## config.mk

```make
export PLATFORM = ihp-sg13g2
export DESIGN_NAME = ntt_bf_scheduler
export DESIGN_NICKNAME = d
export VERILOG_FILES = /design/src/rtl/ntt_bf_scheduler.sv
export SDC_FILE = /design/constraint.sdc
export NUM_CORES = 1
export LEC_CHECK = 0
export ABC_CLOCK_PERIOD_IN_PS = 1500
export BUFFER_PORTS_ARGS = -buffer_cell sg13g2_buf_2
export CORE_MARGIN = 22
export CORE_UTILIZATION = 41
export CTS_CLUSTER_SIZE = 4
export DETAILED_ROUTE_END_ITERATION = 16
export SYNTH_ARGS = -nofsm -noshare
export SYNTH_HDL_FRONTEND = slang
export SYNTH_SLANG_ARGS = --single-unit
```

## constraint.sdc

```tcl
create_clock -name clk -period 1.5 [get_ports clk]
set_input_delay 0 -clock clk [delete_from_list [all_inputs] [get_ports clk]]
set_output_delay 0 -clock clk [all_outputs]
set_load 0.02 [all_outputs]
```

## src/rtl/ntt_bf_scheduler.sv

```systemverilog
// Radix-2 butterfly sequencer for in-place NTT (Cooley-Tukey) / INTT (Gentleman-Sande).
// Issues one butterfly per cycle and replays its addresses as write-backs BF_LAT cycles later.
//
//   state | meaning
//   IDLE  | waiting for start; mode latched on acceptance
//   RUN   | issuing butterflies k = 0..N/2-1 of stage s
//   DRAIN | BF_LAT quiet cycles so stage s fully writes back
//   DONE  | one-cycle completion pulse
module ntt_bf_scheduler #(
   parameter int N_LOG  = 8,
   parameter int BF_LAT = 2
) (
   input  logic             clk,
   input  logic             rst_n,
   input  logic             start,
   input  logic             mode_in,
   input  logic             hold,
   output logic             busy,
   output logic             done,
   output logic             mode_out,
   output logic             rd_valid,
   output logic [N_LOG-1:0] rd_addr_a,
   output logic [N_LOG-1:0] rd_addr_b,
   output logic [N_LOG-1:0] tw_addr,
   output logic             wr_valid,
   output logic [N_LOG-1:0] wr_addr_a,
   output logic [N_LOG-1:0] wr_addr_b
);

   localparam int S_W = $clog2(N_LOG + 1);
   localparam int K_W = N_LOG - 1;
   localparam int D_W = $clog2(BF_LAT + 1);

   localparam logic [1:0] ST_IDLE  = 2'd0;
   localparam logic [1:0] ST_RUN   = 2'd1;
   localparam logic [1:0] ST_DRAIN = 2'd2;
   localparam logic [1:0] ST_DONE  = 2'd3;

   logic [1:0]       state;
   logic [K_W-1:0]   k;
   logic [S_W-1:0]   s;
   logic [D_W-1:0]   dcnt;
   logic             mode_q;
   logic             in_run;
   logic             stall;
   logic             issue;

   logic [S_W-1:0]   lh;
   logic [N_LOG-1:0] kx;
   logic [N_LOG-1:0] hh;
   logic [N_LOG-1:0] g;
   logic [N_LOG-1:0] addr_a;
   logic [N_LOG-1:0] addr_b;
   logic [N_LOG-1:0] addr_tw;

   logic [BF_LAT-1:0] pv;
   logic [N_LOG-1:0]  pa [BF_LAT];
   logic [N_LOG-1:0]  pb [BF_LAT];

   assign in_run = (state == ST_RUN);
   // hold only freezes the sequencer while a transform is actually in flight
   assign stall  = hold && (in_run || state == ST_DRAIN);
   assign issue  = in_run && !hold;

   always_ff @(posedge clk or negedge rst_n) begin
      if (!rst_n) begin
         state  <= ST_IDLE;
         k      <= '0;
         s      <= '0;
         dcnt   <= '0;
         mode_q <= 1'b0;
      end else begin
         case (state)
            ST_IDLE: begin
               if (start) begin
                  state  <= ST_RUN;
                  mode_q <= mode_in;
                  s      <= '0;
                  k      <= '0;
               end
            end
            ST_RUN: begin
               if (!hold) begin
                  if (k == '1) begin
                     k     <= '0;
                     dcnt  <= D_W'(BF_LAT - 1);
                     state <= ST_DRAIN;
                  end else begin
                     k <= k + K_W'(1);
                  end
               end
            end
            ST_DRAIN: begin
               if (!hold) begin
                  if (dcnt == '0) begin
                     if (s == S_W'(N_LOG - 1)) begin
                        state <= ST_DONE;
                     end else begin
                        s     <= s + S_W'(1);
                        state <= ST_RUN;
                     end
                  end else begin
                     dcnt <= dcnt - D_W'(1);
                  end
               end
            end
            ST_DONE: state <= ST_IDLE;
            default: state <= ST_IDLE;
         endcase
      end
   end

   // lh = log2(half-span): shrinks per stage for NTT, grows for INTT
   always_comb begin
      lh      = mode_q ? s : (S_W'(N_LOG - 1) - s);
      kx      = N_LOG'(k);
      hh      = N_LOG'(1) << lh;
      g       = kx >> lh;
      addr_a  = (g << (lh + S_W'(1))) | (kx & (hh - N_LOG'(1)));
      addr_b  = addr_a | hh;
      addr_tw = (N_LOG'(1) << (S_W'(N_LOG - 1) - lh)) + g;
   end

   always_ff @(posedge clk or negedge rst_n) begin
      if (!rst_n) begin
         pv <= '0;
         for (int i = 0; i < BF_LAT; i++) begin
            pa[i] <= '0;
            pb[i] <= '0;
         end
      end else if (!stall) begin
         pv[0] <= issue;
         pa[0] <= rd_addr_a;
         pb[0] <= rd_addr_b;
         for (int i = 1; i < BF_LAT; i++) begin
            pv[i] <= pv[i-1];
            pa[i] <= pa[i-1];
            pb[i] <= pb[i-1];
         end
      end
   end

   assign busy      = (state != ST_IDLE);
   assign done      = (state == ST_DONE);
   assign mode_out  = mode_q;
   assign rd_valid  = issue;
   assign rd_addr_a = in_run ? addr_a  : '0;
   assign rd_addr_b = in_run ? addr_b  : '0;
   assign tw_addr   = in_run ? addr_tw : '0;
   assign wr_valid  = pv[BF_LAT-1] && !stall;
   assign wr_addr_a = pa[BF_LAT-1];
   assign wr_addr_b = pb[BF_LAT-1];

endmodule

```

After elaboration in Yosys (flattened, before gate mapping). Index checks and enable logic that the tools add are counted. W data, S select, Z words.

Logic and storage cells: 79. Bits of input ports: 5. Register bits: 50.

Muxes and demuxes: 25. $add $sub $neg: 8. Bitwise logic cells: 3. Shift operators: 4. Reduce and logical (&&, ||, !) cells: 17. Equality and inequality tests: 12.

Operators with widths (number): $mux W8 (3); $mux W7 (3); $mux W2 (10); $mux W4 (5); $or A8 B8 Y8 (2); $shl A1 B4 Y8 const A (2); $reduce_and A5 Y1 (3); $pmux W7 S2 (1); $ne A2 B2 Y1 const B (5); $add A4 B1 Y4 const B (2); $add A8 B8 Y8 (1); $and A7 B8 Y8 (1); $pmux W2 S4 (1); $pmux W4 S2 (1); $reduce_bool A2 Y1 (4); $shl A8 B4 Y8 (1); $shr A7 B4 Y8 (1); $sub A3 B4 Y4 const A (2); $sub A8 B1 Y8 const B (1); $add A7 B1 Y7 const B (1); $eq A7 B7 Y1 const B (1); $eq A2 B2 Y1 const B (2); $eq A4 B3 Y1 const B (1); $logic_not A2 Y1 (2); 9 further kinds (13).

Longest topological paths before layout. Gate-level depths: netlist of run 1.

Word-level depth: 8. Gate-level depth with buffers: 9.

Least setup slack after synthesis of run 1. No wires, ideal clock.

Path kind: register to register. Start point: register mode_q (netlist: mode_out). End point: register pb[11] (netlist bit). Required time: 1.378 ns. Stages on the path, launching flop included: 9. Slack: -0.226 ns. Arrival: 1.604 ns. Cell sequence: dfrbpq_1 buf_4 xor2_1 mux2_1 nor2b_1 nor4_2 a221oi_1 or4_1 mux2_1.

Longest elaborated chain between the ends: 7. Elaborated cells on any way between the ends: 10.

Ends and longest elaborated chain: from (decl) (line 43) `logic mode_q;`; from (signal assigned) (line 77) `mode_q <= mode_in;`; $mux W4 * (line 115) `lh = mode_q ? s : (S_W'(N_LOG - 1) - s);`; $shl A1 B4 Y8 (line 117) `hh = N_LOG'(1) << lh;`; $sub A8 B1 Y8 (line 119) `addr_a = (g << (lh + S_W'(1))) | (kx & (hh - N_LOG'(1)));`; $and A7 B8 Y8 (line 119); $or A8 B8 Y8 (line 119); $or A8 B8 Y8 * (line 120) `addr_b = addr_a | hh;`; $mux W8 * (line 148) `assign rd_addr_b = in_run ? addr_b : '0;`; via rd_addr_b[3] (line 23) `output logic [N_LOG-1:0] rd_addr_b,`; to (signal, indexed assignment) (line 138) `pb[i] <= pb[i-1];`; to (decl) (line 58) `logic [N_LOG-1:0] pb [BF_LAT];`.

Mark *: on every way through the listed nets, which the timed path passes. The rest lies on a longest branch. A chain may end at the register's enable or synchronous reset.

Worst setup path in the final report of run 1.
Start point: register mode_q (netlist: mode_out). End point: output port rd_addr_b[3].

Longest elaborated chain between the ends: 7. Elaborated cells on any way between the ends: 10.

Ends and longest elaborated chain (line): $mux W4 * (115); $shl A1 B4 Y8 (117); $sub A8 B1 Y8 (119); $and A7 B8 Y8 (119); $or A8 B8 Y8 (119); $or A8 B8 Y8 * (120); $mux W8 * (148); to (decl) (23).

Every way passes the cells marked *; elsewhere a longest branch is shown, timed or not.

==> flow_summary.yaml, run 1 <==
timing:
  rsz0062_at_grt: "yes"
  fmax_mhz: 540.1
  drv_fanout: 0
  fin_crit_sh_pct: 123.4
  tightest_slew_ns: 0.3512
  final_hold_viol_count: 0
  layout_min_cycle_time_ns: 1.851
  setup_slack_ns: -0.3515
  maxSlewViolCount: 0
  setup_viol: 30
  fin_skew_ns: 0.01182
  slew-limit-headroom_pct: 85.99
floorplanning:
  core_sq_um: 14170
  die_w_microns: 165.0
  tap_cells: 0
  num_rows: 31
  initial_core_util_pct: 42.38
  pin_count: 50
  dieArea_sq_um: 27240
  die_h_microns: 165.0
clocking:
  cts_sinks: 50
  cts_root_buf: "buf_4"
  path_clk_slew_ns: 0.06
  clk_path_buf_depth: 2
  cts_tree: "done"
  clk_latency_ns: 0.24
  cts_max_level: 3
  cts_buffers: 9
grt:
  grt_max_degree: 9
  grt_overflow_total: 0
  grt_pass1_vias: 3431
  grt_usage_pct: 7.239
  grt_first_pass_wirelength_mm: 22.14
  antenna_found_initial: 0
yosys:
  syn-instance-count: 422
  synth-seq-area-share_pct: 40.78
  syn_avg_cell_area_sq_um: 14.24
  synth_seq_cells: 50
  synth.distinct_cells: 31
  syn_nets: 427
  yosysWarningCount: 1
  syn_area_sq_um: 6007
  ys.flop_type: "dfrbpq_1"
job:
  drv_cap: 0
worst_hold_path:
  worst_hold_path_type: "in2async"
cells_and_area:
  final_nets: 589
  fill_cells: 820
  final_cells: 589
  diodes: 0
  drive_gt1_share_pct: 21.90
  layout_common_cells: "buf_1 (112), buf_2 (64), o21ai_1 (48)"
  area_growth_pct: 29.36
  layout_commonest_cell: "buf_1"
placement:
  routabilityCongestion: 0.4844
  port_buffers: 49
  placed_cells: 525
  dpl.hpwl_mm: 11.65
detailed_routing:
  routed_via_density: 6.334
  first_iter_violations: 286
  wl_metal3_mm: 6.389
  drtAntennaViolNets: 0
  first_pass_iters: 5
  totalWireLength_mm: 15.21
  wirelength_metal2_mm: 7.265
  routed-wl-metal4_mm: 1.557
  wl_per_cell_microns: 25.83
  drc_errors: 0
  dr_total_vias: 3731
setup_path:
  path_class: "reg2out"
  crit_slowest_cell: "or4_1"
  cp-end-kind: "primary output"
  arrival_ns: 1.85
  cpPeakStageDelay_ns: 0.25
  startpoint_type: "register"
  critPathBufInv: 4
  path_cells: "xor2_1 -> buf_2 -> buf_8 -> mux2_1 -> nor2b_2 -> nor4_2 -> a221oi_1 -> or4_1 -> buf_2 -> buf_8"
  reg2reg_setup_slack_ns: -0.17
  crit_path_max_fanout: 4
  path_delay_family: "simple AND/OR/NAND/NOR gates"
  worstPathRequired_ns: 1.50
power_and_ir_drop:
  p_leak_nw: 445.0
  vdd_drop_max_mv: 16.07
  totalPowerFinal_w: 0.007363
  power.density_nw_per_um2: 947.5
run_status:
  violations: "negative setup slack"
  status: "finished with violations"
## where the power goes
group | switching (W) | total (W) | internal [W]
Sequential | 0.000189 | 0.00262 | 0.00243
Clock | 0.000310 | 0.000552 | 0.000241
Combinational | 0.00229 | 0.00419 | 0.00190
Total | 0.00279 | 0.00736 | 0.00458
## final timing paths
path                                            end                      from  cells after the start
max                                    rd_addr_b[3]      mode_out$_DFFE_PN0P_                     10
min in group clk                dcnt[1]$_DFFE_PN0P_                      hold                      3
min reg2reg                wr_addr_b[6]$_DFFE_PN0N_  wr_addr_b[6]$_DFFE_PN0N_                      2
max in group asynchronous         pb[8]$_DFFE_PN0N_                     rst_n                      3
min                              pb[15]$_DFFE_PN0N_                     rst_n                      1
max reg2reg                      pb[11]$_DFFE_PN0N_      mode_out$_DFFE_PN0P_                      9
## what timing repair did
| item | CTS | global route |
|---|---|---|
| endpoints found under the hold margin | 1 | 0 |
| hold buffers | 1 | 0 |
| endpoints found under the setup margin | 32 | 34 |
| resized for setup | 32 | 30 |
| pin swaps | 18 | 17 |
| setup buffers | 19 | 31 |
## metrics by stage
step | setup slack [ns] | setup TNS [ns] | instance area, sq um | utilization [%] | hold WS (ns)
floorplan | -0.07736 | -0.1033 | 6018 | - | 0.09701
global placement | -0.07935 | -0.2804 | 6846 | 48.30 | 0.1969
detailed placement | -0.1023 | -0.7053 | 6846 | 48.30 | 0.1994
CTS | -0.2439 | -2.710 | 7356 | 51.89 | 0.01863
global route | -0.4291 | -7.168 | 7771 | 54.83 | 0.001018
finish | -0.3515 | -4.656 | 7771 | 54.83 | 0.008345
## cell families (layout without fill, tap and decap cells)
family	after synthesis	after routing	synth area share, %
DFF	50	50	40.78
buffers and inverters	67	234	8.005
AOI/OAI and AO/OA	115	115	19.17
and+or+nand+nor	162	162	23.77
xor gates and xnor gates	3	3	0.7250
muxes	25	25	7.552
## state kept, by name, summed over array words and instances, names as in the netlist
signal,count
pa,8
pb,8
wr_addr_a,8
wr_addr_b,8
k,7
s,4
dcnt,2
pv,2
state,2
mode_out,1
## final cells by class
| cell class | count | area [sq um] | area share (%) |
|---|---|---|---|
| clock buffers | 10 | 137.9 | 1.774 |
| repair buffers | 194 | 1800 | 23.16 |
| multi-input cells | 305 | 3210 | 41.30 |
| clock inverters | 6 | 32.66 | 0.4203 |
| inverters | 24 | 136.1 | 1.751 |
| flip-flops and latches | 50 | 2455 | 31.59 |
## cells in the mapped netlist (7+ instances only)
| master | instances | area (sq um) |
|---|---|---|
| a21o_1 | 9 | 114.3 |
| a21oi_1 | 30 | 272.2 |
| a221oi_1 | 7 | 101.6 |
| a22oi_1 | 21 | 227.8 |
| and2_1 | 14 | 127.0 |
| buf_1 | 36 | 261.3 |
| dfrbpq_1 | 50 | 2449 |
| inv_1 | 24 | 130.6 |
| mux2_1 | 25 | 453.6 |
| nand2_1 | 33 | 239.5 |
| nand2b_1 | 8 | 72.58 |
| nand3_1 | 9 | 81.65 |
| nor2_1 | 38 | 275.8 |
| nor2b_1 | 21 | 190.5 |
| nor3_1 | 16 | 145.2 |
| o21ai_1 | 48 | 435.5 |
## per-layer routing
metal / track usage, % / part of all wire [%] / vias to the layer above
Metal5: 0 / 0 / -
Metal4: 0.5621 / 10 / 0
Metal3: 10.95 / 42 / 248
Metal2: 18.40 / 48 / 1666
Metal1: - / - / 1817
## worst reg2reg max path, stage delays in order (launching register included)
cell      delay (ns)
dfrbpq_2        0.22
xor2_1          0.13
buf_2           0.13
buf_8           0.08
mux2_1          0.15
nor2b_2         0.10
nor4_2          0.19
a221oi_1        0.19
or4_1           0.25
mux2_1          0.12
Note: power is estimated with default switching activity, not from simulation.
==> run 2: changes to the inputs <==
--- a/config.mk
+++ b/config.mk
@@ -8,9 +8,11 @@
 export ABC_CLOCK_PERIOD_IN_PS = 1500
 export BUFFER_PORTS_ARGS = -buffer_cell sg13g2_buf_2
 export CORE_MARGIN = 22
-export CORE_UTILIZATION = 41
+export CORE_UTILIZATION = 50
 export CTS_CLUSTER_SIZE = 4
 export DETAILED_ROUTE_END_ITERATION = 16
+export MAX_ROUTING_LAYER = Metal4
+export PLACE_DENSITY = 0.75
 export SYNTH_ARGS = -nofsm -noshare
 export SYNTH_HDL_FRONTEND = slang
 export SYNTH_SLANG_ARGS = --single-unit
==> flow_summary.yaml, run 2 (synthesis gave the netlist of run 1 again) <==
floorplanning:
  die_h_microns: 153.6
  dieArea_sq_um: 23600
  pin_count: 50
  die_w_microns: 153.6
  initial_core_util_pct: 51.86
  tap_cells: 0
  num_rows: 28
  core_sq_um: 11580
grt:
  grt_first_pass_wirelength_mm: 22.28
  grt_overflow_total: 0
  grt_max_degree: 9
  grt_pass1_vias: 3437
  grt_usage_pct: 11.47
  antenna_found_initial: 0
detailed_routing:
  first_pass_iters: 5
  totalWireLength_mm: 14.96
  dr.max_layer_used: "Metal4"
  wl_per_cell_microns: 25.31
  wirelength_metal2_mm: 7.264
  drtAntennaViolNets: 0
  dr_total_vias: 3676
  routed_via_density: 6.220
  wl_metal3_mm: 6.287
  drc_errors: 0
  first_iter_violations: 284
  routed-wl-metal4_mm: 1.405
setup_path:
  arrival_ns: 1.76
  r2r_start: "mode_out$_DFFE_PN0P_"
  worstPathRequired_ns: 1.50
  crit_start: "mode_out$_DFFE_PN0P_"
  crit_path_max_fanout: 5
  path_class: "reg2out"
  startpoint_type: "register"
  reg2reg_setup_slack_ns: -0.14
  cp-end-kind: "primary output"
cells_and_area:
  area_growth_pct: 28.48
  layout_common_cells: "buf_1 (117), buf_2 (63), o21ai_1 (48)"
  final_nets: 591
  diodes: 0
  layout_commonest_cell: "buf_1"
  drive_gt1_share_pct: 20.98
  final_area_sq_um: 7718
  final_cells: 591
placement:
  placed_cells: 527
  place_area_sq_um: 6878
  dpl.hpwl_mm: 11.25
  port_buffers: 49
  routabilityCongestion: 0.7042
power_and_ir_drop:
  vdd_drop_max_mv: 10.19
  switchingPower_w: 0.002761
  seqPwrFrac_pct: 36.1
  power.density_nw_per_um2: 935.8
  p_leak_nw: 295.7
  combPwrFrac_pct: 56.1
  p_sw_share_pct: 38.22
  p_clk_share_pct: 7.8
  p_int_w: 0.004462
clocking:
  path_clk_slew_ns: 0.06
  clk_latency_ns: 0.24
  clk_path_buf_depth: 2
  cts_buffers: 9
  cts_root_buf: "buf_4"
  cts_max_level: 3
  cts_sinks: 50
  cts_tree: "done"
timing:
  fmax_mhz: 569.6
  layout_min_cycle_time_ns: 1.756
  rsz0062_at_grt: "yes"
  setup_slack_ns: -0.2555
  setup_viol: 29
  tightest_slew_ns: 0.3251
  drv_fanout: 0
  fin_crit_sh_pct: 117.0
  fin_skew_ns: 0.01109
  final_hold_viol_count: 0
  fin_setup_tns_ns: -3.771
  hold_slack_ns: 0.05600
  slew-limit-headroom_pct: 87.03
  maxSlewViolCount: 0
worst_hold_path:
  worst_hold_path_type: "in2reg"
  hp-start: "hold"
run_status:
  status: "finished with violations"
  violations: "negative setup slack"
job:
  drv_cap: 0
-- run 2: cell types whose count changed in the layout (fill, tap and decap cells not counted), sizes merged --
cell and change:
dlygate4sd3 +1, buf +1
-- run 2: area by class of cell --
cell class | count | area (sq um)
Fill cell | 563 | 3865
Multi-Input combinational cell | 305 | 3204
Sequential cell | 50 | 2455
Timing Repair Buffer | 196 | 1755
Clock buffer | 10 | 137.9
Inverter | 24 | 134.3
Clock inverter | 6 | 32.66
-- run 2: repair_timing --
item,in CTS,in global routing
hold buffers,2,0
setup buffers,29,21
hold endpoints to repair,4,0
pin swaps,13,24
setup endpoints to repair,26,33
gates resized for setup,31,24
-- run 2: per-layer routing --
layer	up-vias	GRT usage (%)
Metal1	1818	-
Metal2	1663	20.93
Metal3	195	12.43
Metal4	0	0.7406
Metal5	-	-
-- run 2: power groups by stage --
stage / Sequential [W] / Combinational, W / Clock, W
6_report: 0.00261 / 0.00405 / 0.000564
5_1_grt: 0.00265 / 0.00435 / 0.000624
4_1_cts: 0.00261 / 0.00372 / 0.000572
3_5_place_dp: 0.00264 / 0.00336 / 0
3_3_place_gp: 0.00262 / 0.00330 / 0
2_1_floorplan: 0.00256 / 0.00224 / 0
-- run 2: metrics by stage --
| step | worst slack (ns) | total power, W | utilization, % |
|---|---|---|---|
| floorplan | -0.07736 | 0.004797 | - |
| global placement | -0.01331 | 0.005922 | 59.38 |
| detailed placement | -0.07348 | 0.005999 | 59.38 |
| CTS | -0.2333 | 0.006900 | 64.33 |
| global route | -0.3594 | 0.007622 | 66.64 |
| finish | -0.2555 | 0.007223 | 66.64 |
-- run 2: worst max-delay path, stage by stage (launching register included) --
cell,delay [ns]
dfrbpq_2,0.23
xor2_1,0.12
buf_2,0.12
mux2_2,0.21
and3_1,0.11
nor4_2,0.22
a21oi_1,0.11
o21ai_1,0.12
buf_4,0.13
o21ai_1,0.05
buf_2,0.11
-- run 2: final timing paths --
kind / to / cells past startpoint
hold / removal: dcnt[1]$_DFFE_PN0P_ / 3
max in group asynchronous: wr_addr_b[1]$_DFFE_PN0N_ / 4
min in group asynchronous: dcnt[0]$_DFFE_PN0P_ / 2
hold reg to reg: wr_addr_b[6]$_DFFE_PN0N_ / 2
setup / recovery: rd_addr_b[4] / 10
setup reg to reg: pb[14]$_DFFE_PN0N_ / 11
==> run 3: changes to the inputs <==
--- a/config.mk
+++ b/config.mk
@@ -11,7 +11,6 @@
 export CORE_UTILIZATION = 50
 export CTS_CLUSTER_SIZE = 4
 export DETAILED_ROUTE_END_ITERATION = 16
-export MAX_ROUTING_LAYER = Metal4
 export PLACE_DENSITY = 0.75
 export SYNTH_ARGS = -nofsm -noshare
 export SYNTH_HDL_FRONTEND = slang
==> flow_summary.yaml, run 3 (synthesis gave the netlist of run 1 again) <==
power_and_ir_drop:
  combPwrFrac_pct: 56.7
  power.density_nw_per_um2: 939.9
  p_leak_nw: 291.9
  switchingPower_w: 0.002772
  seqPwrFrac_pct: 35.6
  vdd_drop_max_mv: 9.699
  p_int_w: 0.004569
  p_sw_share_pct: 37.76
  p_clk_share_pct: 7.7
  totalPowerFinal_w: 0.007341
run_status:
  status: "finished with violations"
  violations: "negative setup slack"
setup_path:
  reg2reg_setup_slack_ns: -0.15
  crit_path_max_fanout: 6
  rr_worst_depth: 12
  r2r_start: "mode_out$_DFFE_PN0P_"
  path_class: "reg2out"
  arrival_ns: 1.76
  worstPathRequired_ns: 1.50
  cp-end-kind: "primary output"
  cp.depth: 11
  cpPeakStageDelay_ns: 0.22
  crit_start: "mode_out$_DFFE_PN0P_"
  path_delay_family: "compound AO/OA/AOI/OAI gates"
  reg2reg_to: "pb[14]$_DFFE_PN0N_"
  crit_slowest_cell: "dfrbpq_2"
  startpoint_type: "register"
  critPathBufInv: 4
  path_cells: "buf_1 -> nor2b_2 -> buf_1 -> a221oi_1 -> nor3_2 -> a221oi_1 -> nand3_1 -> o21ai_1 -> buf_2 -> nand2_2 -> buf_8"
clocking:
  cts_tree: "done"
  clk_path_buf_depth: 2
  cts_max_level: 3
  cts_buffers: 9
  path_clk_slew_ns: 0.06
  cts_root_buf: "buf_4"
  clk_latency_ns: 0.24
  cts_sinks: 50
detailed_routing:
  first_iter_violations: 242
  wl_per_cell_microns: 25.28
  totalWireLength_mm: 14.97
  routed_via_density: 6.204
  first_pass_iters: 4
  dr_total_vias: 3673
  drc_errors: 0
  drtAntennaViolNets: 0
worst_hold_path:
  whs_path_depth: 3
  min_to: "dcnt[1]$_DFFE_PN0P_"
  hp-start: "hold"
  worst_hold_path_type: "in2reg"
floorplanning:
  dieArea_sq_um: 23600
  num_rows: 28
  pin_count: 50
  tap_cells: 0
  die_h_microns: 153.6
  die_w_microns: 153.6
  initial_core_util_pct: 51.86
  core_sq_um: 11580
cells_and_area:
  layout_common_cells: "buf_1 (116), buf_2 (60), o21ai_1 (48)"
  register_area_sq_um: 2455
  multiInputGateArea_sq_um: 3204
  fill_cells: 560
  drive_gt1_share_pct: 21.28
  final_nets: 592
  fin_util_pct: 67.43
  area_growth_pct: 30.02
  diodes: 0
  layout_commonest_cell: "buf_1"
timing:
  maxSlewViolCount: 0
  rsz0062_at_grt: "yes"
  slew-limit-headroom_pct: 87.78
  layout_min_cycle_time_ns: 1.756
  tightest_slew_ns: 0.3064
  fmax_mhz: 569.4
  fin_crit_sh_pct: 117.1
  fin_skew_ns: 0.01156
  setup_slack_ns: -0.2561
  final_hold_viol_count: 0
  setup_viol: 26
  drv_fanout: 0
grt:
  grt_overflow_total: 0
  grt_pass1_vias: 3443
  antenna_found_initial: 0
  grt_usage_pct: 8.237
  grt_max_degree: 9
  grt_first_pass_wirelength_mm: 22.22
job:
  drv_cap: 0
placement:
  port_buffers: 49
  dp_slack_ns: -0.07348
  dpl.hpwl_mm: 11.25
  routabilityCongestion: 0.5648
[run 3: changes by cell type in the layout (fill, tap and decap cells not counted), sizes merged]
cell	before	now
buf	204	205
[run 3: metal layers]
| layer | part of all wire [%] | wire [microns] | track usage (%) | vias to the layer above |
|---|---|---|---|---|
| Metal5 | 0.23 | 35 | 0 | - |
| Metal4 | 10 | 1546 | 0.7016 | 6 |
| Metal3 | 41 | 6209 | 12.62 | 191 |
| Metal2 | 48 | 7177 | 20.68 | 1650 |
| Metal1 | - | - | - | 1826 |
[run 3: repair_timing]
action,CTS,global route
setup endpoints to repair,26,33
pin swaps,13,26
endpoints found under the hold margin,4,0
hold buffers,2,0
setup buffers,29,26
resized for setup,31,32
[run 3: worst max-delay path by stage]
stage	slack (ns)	end
2_1_floorplan	-0.08	pb[11]$_DFFE_PN0N_
3_3_place_gp	-0.01	pb[11]$_DFFE_PN0N_
3_5_place_dp	-0.07	pa[15]$_DFFE_PN0N_
4_1_cts	-0.23	rd_addr_b[4]
5_1_grt	-0.38	rd_addr_a[3]
6_report	-0.26	rd_addr_b[6]
[run 3: per-stage QoR]
stage / cell area, sq um / setup TNS (ns) / std cells / hold WS, ns
floorplan: 6018 / -0.1033 / 422 / 0.09701
global placement: 6878 / -0.03897 / 527 / 0.1975
detailed placement: 6878 / -0.2815 / 527 / 0.1950
CTS: 7452 / -2.502 / 572 / 0.04633
global route: 7811 / -6.777 / 592 / 0.04172
finish: 7811 / -3.599 / 592 / 0.05756
[run 3: final cells by class]
class / instances / share of cell area, %
clock inverter: 6 / 0.4181
timing repair buffer: 197 / 23.65
clock buffer: 10 / 1.765
sequential: 50 / 31.43
multi-input combinational: 305 / 41.02
inverter: 24 / 1.719
[run 3: power groups by stage]
stage | sequential (W) | combinational, W | clock (W)
4_1_cts | 0.00261 | 0.00372 | 0.000572
3_3_place_gp | 0.00262 | 0.00330 | 0
6_report | 0.00261 | 0.00417 | 0.000563
5_1_grt | 0.00265 | 0.00449 | 0.000624
2_1_floorplan | 0.00256 | 0.00224 | 0
3_5_place_dp | 0.00264 | 0.00336 | 0
[run 3: worst min-delay path: stages]
cell and delay (ns):
buf_2 0.11, nor3_1 0.07, nor2b_1 0.05
